===== src/rtl/hazard_pkg.sv =====
// hazard_pkg: shared types and constants for the hazard controller.
// Forward-select codes, mult/div state enum, scoreboard entry layout,
// default mult/div latencies and a saturating tnew decrement helper.
package hazard_pkg;

   // Forward-select encodings driven on fwd_sel per source
   localparam logic [1:0] FWD_NONE = 2'd0;
   localparam logic [1:0] FWD_E    = 2'd1;
   localparam logic [1:0] FWD_M    = 2'd2;
   localparam logic [1:0] FWD_W    = 2'd3;

   // Default mult/div occupancy in cycles
   localparam int MULT_LAT_DEF = 5;
   localparam int DIV_LAT_DEF  = 10;

   // Scoreboard tnew storage width; the TW parameter must not exceed it
   localparam int TNEW_MAX_W = 8;
   localparam logic [TNEW_MAX_W-1:0] TNEW_ZERO = 8'd0;
   localparam logic [TNEW_MAX_W-1:0] TNEW_ONE  = 8'd1;

   typedef enum logic {
      MD_IDLE = 1'b0,
      MD_BUSY = 1'b1
   } md_state_t;

   typedef struct packed {
      logic [4:0]            wa;
      logic [TNEW_MAX_W-1:0] tnew;
   } sb_entry_t;

   localparam sb_entry_t SB_EMPTY = '{wa: 5'd0, tnew: 8'd0};

   // Decrement a tnew value, holding at zero once the result exists
   function automatic logic [TNEW_MAX_W-1:0] tnew_dec(input logic [TNEW_MAX_W-1:0] t);
      logic [TNEW_MAX_W-1:0] r;
      if (t == TNEW_ZERO) r = TNEW_ZERO;
      else                r = t - TNEW_ONE;
      return r;
   endfunction

endpackage


===== src/rtl/md_busy_cnt.sv =====
// md_busy_cnt: mult/div occupancy tracker. A start seen from the E stage
// loads the latency counter; busy stays high for that many cycles.
// Only instantiated when HAZARD_MD_EN is defined.
module md_busy_cnt
   import hazard_pkg::*;
#(
   parameter int MULT_LAT = MULT_LAT_DEF,
   parameter int DIV_LAT  = DIV_LAT_DEF
) (
   input  logic clk,
   input  logic reset,
   input  logic start,
   input  logic is_div,
   output logic busy
);

   localparam int MAX_LAT = (MULT_LAT > DIV_LAT) ? MULT_LAT : DIV_LAT;
   localparam int CNT_W   = $clog2(MAX_LAT + 1);
   localparam logic [CNT_W-1:0] CNT_ZERO = CNT_W'(0);
   localparam logic [CNT_W-1:0] CNT_ONE  = CNT_W'(1);
   localparam logic [CNT_W-1:0] CNT_MULT = CNT_W'(MULT_LAT);
   localparam logic [CNT_W-1:0] CNT_DIV  = CNT_W'(DIV_LAT);

   md_state_t        state_r, state_s;
   logic [CNT_W-1:0] cnt_r, cnt_s;

   // State and counter registers; reset aborts any count in progress
   always_ff @(posedge clk) begin
      if (reset) begin
         state_r <= MD_IDLE;
         cnt_r   <= CNT_ZERO;
      end else begin
         state_r <= state_s;
         cnt_r   <= cnt_s;
      end
   end

   // Next state: load latency on start, count down, leave BUSY on the last cycle
   always_comb begin
      state_s = state_r;
      cnt_s   = cnt_r;
      case (state_r)
         MD_IDLE: begin
            if (start) begin
               state_s = MD_BUSY;
               cnt_s   = is_div ? CNT_DIV : CNT_MULT;
            end else begin
               state_s = MD_IDLE;
               cnt_s   = CNT_ZERO;
            end
         end
         MD_BUSY: begin
            if (cnt_r <= CNT_ONE) begin
               state_s = MD_IDLE;
               cnt_s   = CNT_ZERO;
            end else begin
               state_s = MD_BUSY;
               cnt_s   = cnt_r - CNT_ONE;
            end
         end
         default: begin
            state_s = MD_IDLE;
            cnt_s   = CNT_ZERO;
         end
      endcase
   end

   assign busy = (state_r == MD_BUSY);

endmodule


===== src/rtl/hazard_ctrl.sv =====
// hazard_ctrl: pipeline hazard detection and forward selection.
// Tracks E/M/W destination writes with their remaining result latency,
// stalls D when a source is needed before it exists, and picks the
// nearest forwarding stage. Define HAZARD_MD_EN to add mult/div HI/LO
// occupancy interlocking (md_busy_cnt).
module hazard_ctrl
   import hazard_pkg::*;
#(
   parameter int NUM_SRC  = 2,
   parameter int TW       = 2,
   parameter int MULT_LAT = MULT_LAT_DEF,
   parameter int DIV_LAT  = DIV_LAT_DEF
) (
   input  logic                  clk,
   input  logic                  reset,
   input  logic [NUM_SRC*5-1:0]  D_src_addr,
   input  logic [NUM_SRC-1:0]    D_src_used,
   input  logic [NUM_SRC*TW-1:0] D_tuse,
   input  logic [4:0]            D_wa,
   input  logic [TW-1:0]         D_tnew,
   input  logic                  D_md_start,
   input  logic                  D_md_is_div,
   input  logic                  D_md_use,
   output logic                  stall,
   output logic [NUM_SRC*2-1:0]  fwd_sel,
   output logic                  md_busy
);

   localparam logic [1:0] FWD_CODE [3] = '{FWD_E, FWD_M, FWD_W};

   sb_entry_t                 sb_e_r, sb_m_r, sb_w_r;
   sb_entry_t                 stage_s [3];
   sb_entry_t                 d_ent_s;
   logic                      hz_stall_s;
   logic                      md_stall_s;
   logic                      md_busy_s;
   logic                      stall_s;
   logic [NUM_SRC*2-1:0]      fwd_s;
   logic [4:0]                src_addr_s;
   logic [TNEW_MAX_W-1:0]     tuse_s;
   logic                      near_s;

   // Stage 0 is the nearest (youngest) producer
   assign stage_s[0] = sb_e_r;
   assign stage_s[1] = sb_m_r;
   assign stage_s[2] = sb_w_r;

   // Register hazards and nearest-stage forward selection for every source
   always_comb begin
      hz_stall_s = 1'b0;
      fwd_s      = {(NUM_SRC*2){1'b0}};
      src_addr_s = 5'd0;
      tuse_s     = TNEW_ZERO;
      near_s     = 1'b0;
      for (int i = 0; i < NUM_SRC; i++) begin
         src_addr_s = D_src_addr[i*5 +: 5];
         tuse_s     = TNEW_MAX_W'(D_tuse[i*TW +: TW]);
         near_s     = 1'b0;
         for (int s = 0; s < 3; s++) begin
            if (D_src_used[i] && (src_addr_s != 5'd0) && (src_addr_s == stage_s[s].wa)) begin
               if (tuse_s < stage_s[s].tnew) hz_stall_s = 1'b1;
               else                          hz_stall_s = hz_stall_s;
               if (!near_s) begin
                  near_s = 1'b1;
                  if (stage_s[s].tnew == TNEW_ZERO) fwd_s[i*2 +: 2] = FWD_CODE[s];
                  else                              fwd_s[i*2 +: 2] = FWD_NONE;
               end else begin
                  near_s = near_s;
               end
            end else begin
               hz_stall_s = hz_stall_s;
            end
         end
      end
   end

   assign stall_s = hz_stall_s | md_stall_s;

   // Entry presented to E: the D instruction, or a bubble while stalled
   always_comb begin
      if (stall_s) begin
         d_ent_s = SB_EMPTY;
      end else begin
         d_ent_s.wa   = D_wa;
         d_ent_s.tnew = TNEW_MAX_W'(D_tnew);
      end
   end

   // Scoreboard shift E->M->W with saturating tnew countdown
   always_ff @(posedge clk) begin
      if (reset) begin
         sb_e_r <= SB_EMPTY;
         sb_m_r <= SB_EMPTY;
         sb_w_r <= SB_EMPTY;
      end else begin
         sb_e_r      <= d_ent_s;
         sb_m_r.wa   <= sb_e_r.wa;
         sb_m_r.tnew <= tnew_dec(sb_e_r.tnew);
         sb_w_r.wa   <= sb_m_r.wa;
         sb_w_r.tnew <= tnew_dec(sb_m_r.tnew);
      end
   end

`ifdef HAZARD_MD_EN
   logic e_md_start_r;
   logic e_md_div_r;

   // Track a mult/div start sitting in E; a stalled start never enters
   always_ff @(posedge clk) begin
      if (reset) begin
         e_md_start_r <= 1'b0;
         e_md_div_r   <= 1'b0;
      end else begin
         e_md_start_r <= D_md_start & ~stall_s;
         e_md_div_r   <= D_md_start & D_md_is_div & ~stall_s;
      end
   end

   md_busy_cnt #(
      .MULT_LAT (MULT_LAT),
      .DIV_LAT  (DIV_LAT)
   ) u_md_busy_cnt (
      .clk    (clk),
      .reset  (reset),
      .start  (e_md_start_r),
      .is_div (e_md_div_r),
      .busy   (md_busy_s)
   );

   // HI/LO users and new starts wait while the unit is or is about to be busy
   assign md_stall_s = (D_md_use | D_md_start) & (md_busy_s | e_md_start_r);
`else
   logic unused_md_s;
   localparam int unused_lat = MULT_LAT + DIV_LAT;

   assign unused_md_s = ^{D_md_start, D_md_is_div, D_md_use};
   assign md_stall_s  = 1'b0;
   assign md_busy_s   = 1'b0;
`endif

   assign stall   = reset ? 1'b0 : stall_s;
   assign fwd_sel = reset ? {(NUM_SRC*2){1'b0}} : fwd_s;
   assign md_busy = reset ? 1'b0 : md_busy_s;

endmodule


===== config.mk =====
export PLATFORM = ihp-sg13g2
export DESIGN_NAME = hazard_ctrl
export DESIGN_NICKNAME = d
export VERILOG_FILES = /design/src/rtl/hazard_pkg.sv /design/src/rtl/md_busy_cnt.sv /design/src/rtl/hazard_ctrl.sv
export SDC_FILE = /design/constraint.sdc
export NUM_CORES = 1
export LEC_CHECK = 0
export BUFFER_PORTS_ARGS = -buffer_cell sg13g2_buf_1
export CORE_ASPECT_RATIO = 1.2
export CORE_MARGIN = 20
export CORE_UTILIZATION = 49
export DETAILED_ROUTE_END_ITERATION = 8
export PLACE_DENSITY = 0.81
export SLEW_MARGIN = 10
export SYNTH_ARGS = -nofsm -noshare
export SYNTH_HDL_FRONTEND = slang
export SYNTH_HIERARCHICAL = 1
export SYNTH_SLANG_ARGS = --single-unit
export TNS_END_PERCENT = 20

===== constraint.sdc =====
create_clock -name clk -period 1.9 [get_ports clk]
set_clock_uncertainty 0.05 [all_clocks]
set_input_delay 0.57 -clock clk [delete_from_list [all_inputs] [get_ports clk]]
set_output_delay 0.57 -clock clk [all_outputs]
set_load 0.01 [all_outputs]

==> flow_summary.ini, run 1 <==
[outcome]
status = finished, violations left
violations = setup timing

[cells_and_area]
filler_cell_count = 237
postLayoutCoreUtil_pct = 71.7
areaGrowthSynthToFinish_pct = 39.7
layout.cells.non_filler = 251
antenna-diode-count = 0
finish.net_count = 281
final_layout_size_suffix_gt1_share_pct = 15.5

[worst_setup_path]
crit-reg2reg-launch = sb_e_r[11]
max_stage_delay_ns = 0.20
setup.worst_path.class = primary input to output port
reg2reg_path_depth = 8
worst_ep_arrival_time_ns = 1.69
crit_path_start = D_src_addr[7]
path_delay_family = simple AND/OR/NAND/NOR gates
critPathLaunchType = primary input
cp_slowest_cell = sg13g2_or4_1
critical_path.endpoint_type = output port
path_max_fanout = 3
cp.required_ns = 1.28
cp.depth = 10
critPathCapture = stall
critical_path_buf_inv_count = 4
cpMostUsedCell = sg13g2_buf_2
worst_r2r_endpoint = sb_e_r[8]
worst_reg2reg_setup_slack_ns = 0.52
crit_chain = buf_16 > or4_1 > o21ai_1 > buf_2 > buf_1 > nor4_2 > a22oi_1 > nand4_1 > nor2b_2 > buf_2

[global_routing]
grt_antenna_before_repair = 0
grt_max_degree = 9
via_count_of_the_first_global_routing_pass = 1313
gr-usage-all-layers_pct = 6.56
grt_first_pass_wirelength_um = 8680
grt_overflow_total = 0

[cts]
number_of_h_tree_levels = 2
tritoncts_clock_tree = done
cts_buffer_depth = 2
clk-insertion-delay-late_ns = 0.19
cts_inserted_buffers = 5
clock_tree.root_cell = sg13g2_buf_4
clock_sink_count = 24
clk_pin_slew_worst_paths_ns = 0.04

[yosys]
synth_top_area_share_pct = 46.4
mappedNetlistArea_sq_um = 2530
ys_top_cells_by_count = sg13g2_dfrbpq_1 (24), sg13g2_xnor2_1 (18), sg13g2_inv_1 (13), sg13g2_xor2_1 (12)
dominantRegCellSynth = sg13g2_dfrbpq_1
yosys_register_bits = 24
yosys_warnings = 3
synth_top_cell_by_area = sg13g2_dfrbpq_1
most_repeated_cell_in_the_gate_level_netlist_after_synthesis = sg13g2_dfrbpq_1
post_synthesis_cells = 156
synthDistinctLibCells = 26
postSynthAreaPerCell_sq_um = 16.2
ys_top_cells_by_area = sg13g2_dfrbpq_1 (46%), sg13g2_xnor2_1 (10%), sg13g2_xor2_1 (6.9%), sg13g2_nor2b_1 (3.9%), sg13g2_nor3_1 (3.9%)
share_of_the_yosys_chip_area_belonging_to_registers_pct = 46.4

[worst_hold_path]
hold_crit_class = flip-flop to flip-flop

[floorplanning]
dieHeight_um = 119
coreArea_sq_um = 4940
tapcell.inserted = 0
die-width_um = 106
initial_utilization_pct = 51.3
floorplan.die_area_sq_um = 12500
rows = 20
boundaryPins = 34

[job]
maxCapViolations = 0

[timing]
finalWorstSetupSlack_ns = -0.407
setup_repair_after_global_routing_missed_its_margin = true
worst_slew_margin_rel_pct = 90.7
holdWs_ns = 0.259
fanout_violations = 0
timing.final.crit_period_ns = 2.31
finalHoldViolations = 0
clock.fmax_mhz = 433
finalSetupViolations = 5
post-route-period-util_pct = 121
tightest_slew_ns = 0.233
drv_slew = 0

[drt]
drt_iter0_markers = 82
via_count = 1286
drtAntennaViolNets = 0
wirelength_um = 5480
avgViaCountPerCell = 5.12
routed_wire_length_per_instance_um = 21.8
firstDrtPassIters = 4
post-route-drc-count = 0

[power]
peakVddDrop_uv = 3790
combinational_power_share_pct = 13.6
switching_share_pct = 17.3
power.clock.fraction_pct = 18.8
power_density_nw_per_um2 = 300
internal_power_mw = 0.879
p_seq_share_pct = 67.7
post-layout-total-power_mw = 1.06
power.switching_mw = 0.184
leakage_power_nw = 108

[placement]
post-place-cells = 240
place.detailed.hpwl_um = 4070
port_buffers = 29
post-place-ws_ns = -0.421
placer_congestion = 0.510
## power groups by stage
| stage | clock [mW] | combinational (mW) | sequential (mW) |
|---|---|---|---|
| CTS | 0.205 | 0.137 | 0.719 |
| finish | 0.199 | 0.144 | 0.719 |
| floorplan | 0 | 0.0685 | 0.723 |
| global route | 0.225 | 0.157 | 0.720 |
| global placement | 0 | 0.109 | 0.726 |
| detailed placement | 0 | 0.113 | 0.727 |
## layer usage
layer	up-vias	routed length, um	global-route usage, %	part of all wire, %
Metal1	709	-	-	-
Metal2	532	3230	18.6	59
Metal3	45	1860	8.11	34
Metal4	0	397	1.10	7.2
Metal5	-	0	0	0
## cell type report
| cell class | count | area (sq um) | share of cell area (%) |
|---|---|---|---|
| inverters | 13 | 70.8 | 2.00 |
| multi-input cells | 112 | 1310 | 37.1 |
| repair buffers | 71 | 719 | 20.3 |
| clock buffers | 5 | 72.6 | 2.05 |
| tie cells | 26 | 189 | 5.33 |
| flip-flops and latches | 24 | 1180 | 33.2 |
## cell families after synthesis
| logic type | share of synthesized area [%] |
|---|---|
| AO/OA/AOI/OAI | 7.08 |
| XOR/XNOR | 17.2 |
| other | 0.573 |
| AND/OR/NAND/NOR | 22.7 |
| flip-flops | 46.4 |
| multiplexers | 1.50 |
| buffers and inverters | 4.51 |
## worst min path at each step
stage / slack [ns] / depth (start not counted) / from / end
4_1_cts: 0.26 / 1 / sb_m_r[8] / sb_w_r[8]
2_1_floorplan: 0.22 / 1 / sb_e_r[0] / sb_m_r[0]
3_3_place_gp: 0.24 / 1 / sb_m_r[9] / sb_w_r[9]
6_report: 0.26 / 1 / sb_m_r[8] / sb_w_r[8]
5_1_grt: 0.27 / 1 / sb_m_r[11] / sb_w_r[11]
3_5_place_dp: 0.25 / 1 / sb_m_r[8] / sb_w_r[8]
## through the flow
step,cell area (sq um),TNS (ns)
floorplan,2710,-0.201
global placement,3140,-1.94
detailed placement,3140,-2.18
CTS,3490,-1.35
global route,3540,-1.83
finish,3540,-1.51
## flip-flops by register name, indices dropped and copies added (netlist names)
name,flops
sb_m_r,8
sb_w_r,9
sb_e_r,7
## placed cells by master, fill, tap and decap left out, types with 2 or more instances in the layout
cell,netlist,final
sg13g2_or2_2,2,2
sg13g2_nand3b_1,2,2
sg13g2_nand3_1,9,9
sg13g2_buf_8,0,4
sg13g2_or4_1,2,2
sg13g2_nor3_1,11,11
sg13g2_nand2_1,6,6
sg13g2_a22oi_1,5,5
sg13g2_xor2_1,12,12
sg13g2_tiehi,1,24
sg13g2_nor2b_1,11,11
sg13g2_tielo,1,2
sg13g2_buf_2,0,13
sg13g2_o21ai_1,8,8
sg13g2_a21oi_2,0,2
sg13g2_nor4_2,0,6
sg13g2_inv_1,13,13
sg13g2_buf_1,4,51
sg13g2_buf_4,1,5
sg13g2_xnor2_1,18,18
sg13g2_nor2_1,9,7
sg13g2_a21o_1,2,2
sg13g2_nor2_2,0,2
sg13g2_buf_16,0,3
sg13g2_dfrbpq_1,24,24
## worst register-to-register path: stages (launching register included)
cell             delay, ns
sg13g2_dfrbpq_1       0.22
sg13g2_xnor2_1        0.11
sg13g2_nand3_1        0.13
sg13g2_nor4_2         0.20
sg13g2_nand3_1        0.15
sg13g2_nand4_1        0.12
sg13g2_buf_1          0.09
sg13g2_buf_1          0.13
sg13g2_nor3_1         0.06
## what timing repair did
item                                   CTS  global route
endpoints found under the hold margin    0             0
resized for setup                       36             2
hold buffers                             0             0
pin swaps                               12             3
setup buffers                            4             3
gates cloned                             0             0
setup endpoints to repair                5             5
Power figures use the tool's default switching activity.
==> run 2: changes to the inputs <==
--- a/config.mk
+++ b/config.mk
@@ -6,11 +6,13 @@
 export NUM_CORES = 1
 export LEC_CHECK = 0
 export BUFFER_PORTS_ARGS = -buffer_cell sg13g2_buf_1
+export CELL_PAD_IN_SITES_DETAIL_PLACEMENT = 0
+export CELL_PAD_IN_SITES_GLOBAL_PLACEMENT = 1
 export CORE_ASPECT_RATIO = 1.2
 export CORE_MARGIN = 20
-export CORE_UTILIZATION = 49
+export CORE_UTILIZATION = 39
 export DETAILED_ROUTE_END_ITERATION = 8
-export PLACE_DENSITY = 0.81
+export PLACE_DENSITY = 0.82
 export SLEW_MARGIN = 10
 export SYNTH_ARGS = -nofsm -noshare
 export SYNTH_HDL_FRONTEND = slang
==> flow_summary.ini, run 2 (synthesized netlist as in run 1, its figures left out) <==
[power]
power_density_nw_per_um2 = 298
power.clock.fraction_pct = 18.5
peakVddDrop_uv = 5990
p_seq_share_pct = 67.6
combinational_power_share_pct = 13.9
post-layout-total-power_mw = 1.06
internal_power_mw = 0.886
switching_share_pct = 16.6
leakage_power_nw = 178
power.switching_mw = 0.176

[worst_setup_path]
worst_reg2reg_setup_slack_ns = 0.66
setup.worst_path.class = primary input to output port
cp.required_ns = 1.28
worst_r2r_endpoint = sb_e_r[1]
critPathLaunchType = primary input
path_max_fanout = 4
reg2reg_path_depth = 7
crit-reg2reg-launch = sb_e_r[9]
worst_ep_arrival_time_ns = 1.58
critical_path.endpoint_type = output port

[timing]
fanout_violations = 0
setup_total_neg_slack_ns = -1.31
drv_slew = 0
worst_slew_margin_rel_pct = 91.4
finalSetupViolations = 5
timing.final.crit_period_ns = 2.20
clock.fmax_mhz = 455
holdWs_ns = 0.251
post-route-period-util_pct = 116
finalWorstSetupSlack_ns = -0.299
setup_repair_after_global_routing_missed_its_margin = true
tightest_slew_ns = 0.216
finalHoldViolations = 0

[floorplanning]
tapcell.inserted = 0
floorplan.die_area_sq_um = 14600
dieHeight_um = 128
die-width_um = 114
boundaryPins = 34
rows = 22
initial_utilization_pct = 41.7
coreArea_sq_um = 6070

[placement]
port_buffers = 29
place.detailed.hpwl_um = 3800
post-place-cells = 233
post-place-ws_ns = -0.430
placer_congestion = 0.499

[worst_hold_path]
worstHoldEndpoint = sb_m_r[8]
hold-path-cell-count = 1
min_from = sb_e_r[8]
hold_crit_class = flip-flop to flip-flop

[cells_and_area]
layout.cells.non_filler = 243
final_layout_size_suffix_gt1_share_pct = 16.9
antenna-diode-count = 0
reg.largest.list = sb_w_r x9, sb_m_r x8, sb_e_r x7
most-common-layout-cells = sg13g2_buf_1 (41), sg13g2_dfrbpq_1 (24), sg13g2_tiehi (24)
most_common_cell_after_layout_fill_and_taps_aside = sg13g2_buf_1
areaGrowthSynthToFinish_pct = 40.9
largest_register_ff_count = 9
finish.net_count = 273
max_flop_register = sb_w_r

[cts]
clk_pin_slew_worst_paths_ns = 0.05
tritoncts_clock_tree = done
cts_inserted_buffers = 5
clock_sink_count = 24
clock_tree.root_cell = sg13g2_buf_4
clk-insertion-delay-late_ns = 0.19
number_of_h_tree_levels = 2
cts_buffer_depth = 2

[drt]
firstDrtPassIters = 4
routed_wire_length_per_instance_um = 20.2
metal3_routed_wirelength_um = 1860
highest_layer = Metal4
drt_iter0_markers = 29
wirelength_um = 4900
post-route-drc-count = 0
avgViaCountPerCell = 5.00
metal4_routed_length_um = 198
drtAntennaViolNets = 0
via_count = 1215
routedLengthmetal2_um = 2840

[global_routing]
grt_first_pass_wirelength_um = 7580
grt_overflow_total = 0
via_count_of_the_first_global_routing_pass = 1272
grt_max_degree = 8
grt_antenna_before_repair = 0
gr-usage-all-layers_pct = 4.87

[outcome]
status = finished, violations left
violations = setup timing

[job]
maxCapViolations = 0
## run 2: per-stage QoR
step / instance area, sq um / utilization, %
global route: 3570 / 58.8
detailed placement: 3090 / 51.0
floorplan: 2710 / -
global placement: 3090 / 51.0
finish: 3570 / 58.8
CTS: 3440 / 56.7
## run 2: critical path: stages
cell            delay [ns]
sg13g2_buf_8          0.06
sg13g2_buf_1          0.07
sg13g2_xnor2_1        0.08
sg13g2_nand3_1        0.13
sg13g2_nor4_2         0.22
sg13g2_buf_1          0.13
sg13g2_mux2_2         0.18
sg13g2_nor2_2         0.05
sg13g2_buf_2          0.09
## run 2: routing by layer
layer / vias up / track usage (%)
Metal4: 0 / 0.101
Metal1: 692 / -
Metal2: 500 / 13.4
Metal5: - / 0
Metal3: 23 / 6.84
## run 2: final cells by class
class | count | area [sq um]
Tie cell | 26 | 189
Clock buffer | 5 | 72.6
Inverter | 13 | 70.8
Fill cell | 323 | 2500
Timing Repair Buffer | 63 | 749
Multi-Input combinational cell | 112 | 1310
Sequential cell | 24 | 1180
## run 2: repair_timing
item,CTS,global route
hold buffers,0,0
resized for setup,34,10
pin swaps,13,5
setup buffers,5,1
setup endpoints to repair,5,5
## run 2: power by group through the flow
| stage | Sequential, mW | Combinational [mW] | Clock [mW] |
|---|---|---|---|
| 5_1_grt | 0.720 | 0.160 | 0.218 |
| 4_1_cts | 0.718 | 0.133 | 0.199 |
| 3_3_place_gp | 0.726 | 0.109 | 0 |
| 6_report | 0.718 | 0.147 | 0.196 |
| 3_5_place_dp | 0.726 | 0.109 | 0 |
| 2_1_floorplan | 0.723 | 0.0685 | 0 |
## run 2: worst max path at each step
| stage | depth (start not counted) | from | to |
|---|---|---|---|
| 3_3_place_gp | 8 | D_src_addr[1] | stall |
| 2_1_floorplan | 7 | D_src_addr[8] | stall |
| 3_5_place_dp | 8 | D_src_addr[1] | stall |
| 5_1_grt | 9 | D_src_addr[2] | stall |
| 6_report | 9 | D_src_addr[3] | fwd_sel[0] |
| 4_1_cts | 9 | D_src_addr[5] | stall |
==> run 3: changes to the inputs <==
--- a/config.mk
+++ b/config.mk
@@ -8,7 +8,7 @@
 export BUFFER_PORTS_ARGS = -buffer_cell sg13g2_buf_1
 export CELL_PAD_IN_SITES_DETAIL_PLACEMENT = 0
 export CELL_PAD_IN_SITES_GLOBAL_PLACEMENT = 1
-export CORE_ASPECT_RATIO = 1.2
+export CORE_ASPECT_RATIO = 0.6
 export CORE_MARGIN = 20
 export CORE_UTILIZATION = 39
 export DETAILED_ROUTE_END_ITERATION = 8
==> flow_summary.ini, run 3 (synthesized netlist as in run 1, its figures left out) <==
[outcome]
status = finished, violations left
violations = setup timing

[global_routing]
grt_max_degree = 9
grt_overflow_total = 0
grt_first_pass_wirelength_um = 8760
grt_antenna_before_repair = 0
via_count_of_the_first_global_routing_pass = 1373
gr-usage-all-layers_pct = 5.35

[floorplanning]
tapcell.inserted = 0
floorplan.die_area_sq_um = 14800
dieHeight_um = 102
initial_utilization_pct = 43.1
boundaryPins = 34
coreArea_sq_um = 5880
die-width_um = 144
rows = 15

[drt]
drtAntennaViolNets = 0
via_count = 1268
post-route-drc-count = 0
wirelength_um = 5740
firstDrtPassIters = 4
avgViaCountPerCell = 5.13
routed_wire_length_per_instance_um = 23.2
drt_iter0_markers = 67

[power]
internal_power_mw = 0.880
switching_share_pct = 17.5
p_seq_share_pct = 67.4
power.switching_mw = 0.187
post-layout-total-power_mw = 1.07
leakage_power_nw = 167
power.clock.fraction_pct = 19.0
combinational_power_share_pct = 13.7
power_density_nw_per_um2 = 302
peakVddDrop_uv = 5440

[cts]
cts_buffer_depth = 2
cts_inserted_buffers = 5
clock_sink_count = 24
clk-insertion-delay-late_ns = 0.19
clk_pin_slew_worst_paths_ns = 0.05
number_of_h_tree_levels = 2
clock_tree.root_cell = sg13g2_buf_4
holdBufCountCts = 0
tritoncts_clock_tree = done

[timing]
post-route-period-util_pct = 119
tightest_slew_ns = 0.223
finalHoldViolations = 0
setup_repair_after_global_routing_missed_its_margin = true
finalWorstSetupSlack_ns = -0.357
finalSetupViolations = 5
timing.final.crit_period_ns = 2.26
drv_slew = 0
fanout_violations = 0
clock.fmax_mhz = 443
worst_slew_margin_rel_pct = 91.1

[worst_setup_path]
path_max_fanout = 3
cp.required_ns = 1.28
path_delay_family = simple AND/OR/NAND/NOR gates
reg2reg_path_depth = 7
cp_slowest_cell = sg13g2_nor4_2
critPathLaunchType = primary input
crit_chain = buf_8 > buf_1 > xnor2_1 > nand3_1 > nor4_2 > a22oi_1 > nand4_1 > nor2b_2 > buf_2
worst_ep_arrival_time_ns = 1.64
crit-reg2reg-launch = sb_m_r[9]
max_stage_delay_ns = 0.21
setup.worst_path.class = primary input to output port
critical_path.endpoint_type = output port
worst_reg2reg_setup_slack_ns = 0.57
worst_r2r_endpoint = sb_e_r[12]
critical_path_buf_inv_count = 3

[placement]
place.detailed.hpwl_um = 4430
port_buffers = 29
post-place-ws_ns = -0.439
placer_congestion = 0.510

[cells_and_area]
most_common_cell_after_layout_fill_and_taps_aside = sg13g2_buf_1
most-common-layout-cells = sg13g2_buf_1 (47), sg13g2_dfrbpq_1 (24), sg13g2_tiehi (24)
antenna-diode-count = 0
postLayoutCoreUtil_pct = 60.1
areaGrowthSynthToFinish_pct = 39.4
largest_register_ff_count = 9
final_layout_size_suffix_gt1_share_pct = 15.0
reg.largest.list = sb_w_r x9, sb_m_r x8, sb_e_r x7
max_flop_register = sb_w_r
finish.net_count = 277

[worst_hold_path]
hold_crit_class = flip-flop to flip-flop
min_from = sb_m_r[11]
hold-path-cell-count = 1
worstHoldEndpoint = sb_w_r[11]

[job]
maxCapViolations = 0
## run 3: changes by cell type in the layout (fill, tap and decap cells not counted), sizes merged
| cell | before | now |
|---|---|---|
| buf | 68 | 72 |
## run 3: power by group through the flow
stage	Combinational, mW	Sequential (mW)	Clock (mW)
after floorplan	0.0685	0.723	0
after global placement	0.108	0.726	0
after detailed placement	0.112	0.727	0
after CTS	0.136	0.719	0.206
after global routing	0.159	0.720	0.219
final	0.146	0.719	0.202
## run 3: worst max path at each step
| stage | to | slack, ns | start | cells past startpoint |
|---|---|---|---|---|
| after floorplan | stall | -0.08 | D_src_addr[8] | 7 |
| after global placement | stall | -0.41 | D_src_addr[5] | 8 |
| after detailed placement | fwd_sel[0] | -0.44 | D_src_addr[3] | 9 |
| after CTS | stall | -0.34 | D_src_addr[2] | 9 |
| after global routing | fwd_sel[2] | -0.46 | D_src_addr[9] | 10 |
| final | stall | -0.36 | D_src_addr[1] | 9 |
## run 3: cell type report
class | instances | area (sq um)
clock buffer | 5 | 72.6
fill | 316 | 2350
inverter | 13 | 70.8
multi-input combinational | 112 | 1300
sequential | 24 | 1180
tie | 26 | 189
timing repair buffer | 67 | 719
## run 3: routing by layer
metal	wire length [um]	global-route usage, %	up-vias
Metal1	-	-	700
Metal2	3080	13.3	550
Metal3	2590	8.70	18
Metal4	68	0	0
Metal5	0	0	-
## run 3: stage by stage
stage                     cells  TNS, ns  cell area (sq um)  hold WS [ns]
after detailed placement    238    -2.29               3130         0.253
after CTS                   246    -1.46               3460         0.262
after global routing        247    -2.06               3530         0.268
final                       247    -1.62               3530         0.261
after global placement      238    -1.94               3130         0.245
after floorplan             180   -0.201               2710         0.221
## run 3: worst reg2reg max path, delay by kind of cell (launching register included)
family | cells | stage delay [ns]
DFF | 1 | 0.23
AOI/OAI and AO/OA | 1 | 0.13
buffers and inverters | 1 | 0.15
xor gates and xnor gates | 1 | 0.13
and+or+nand+nor | 4 | 0.51
## run 3: timing repair
item                       CTS  global route
hold endpoints to repair     0             0
setup endpoints to repair    5             5
pin swaps                    9             6
setup buffers                3             1
gates resized for setup     30             6
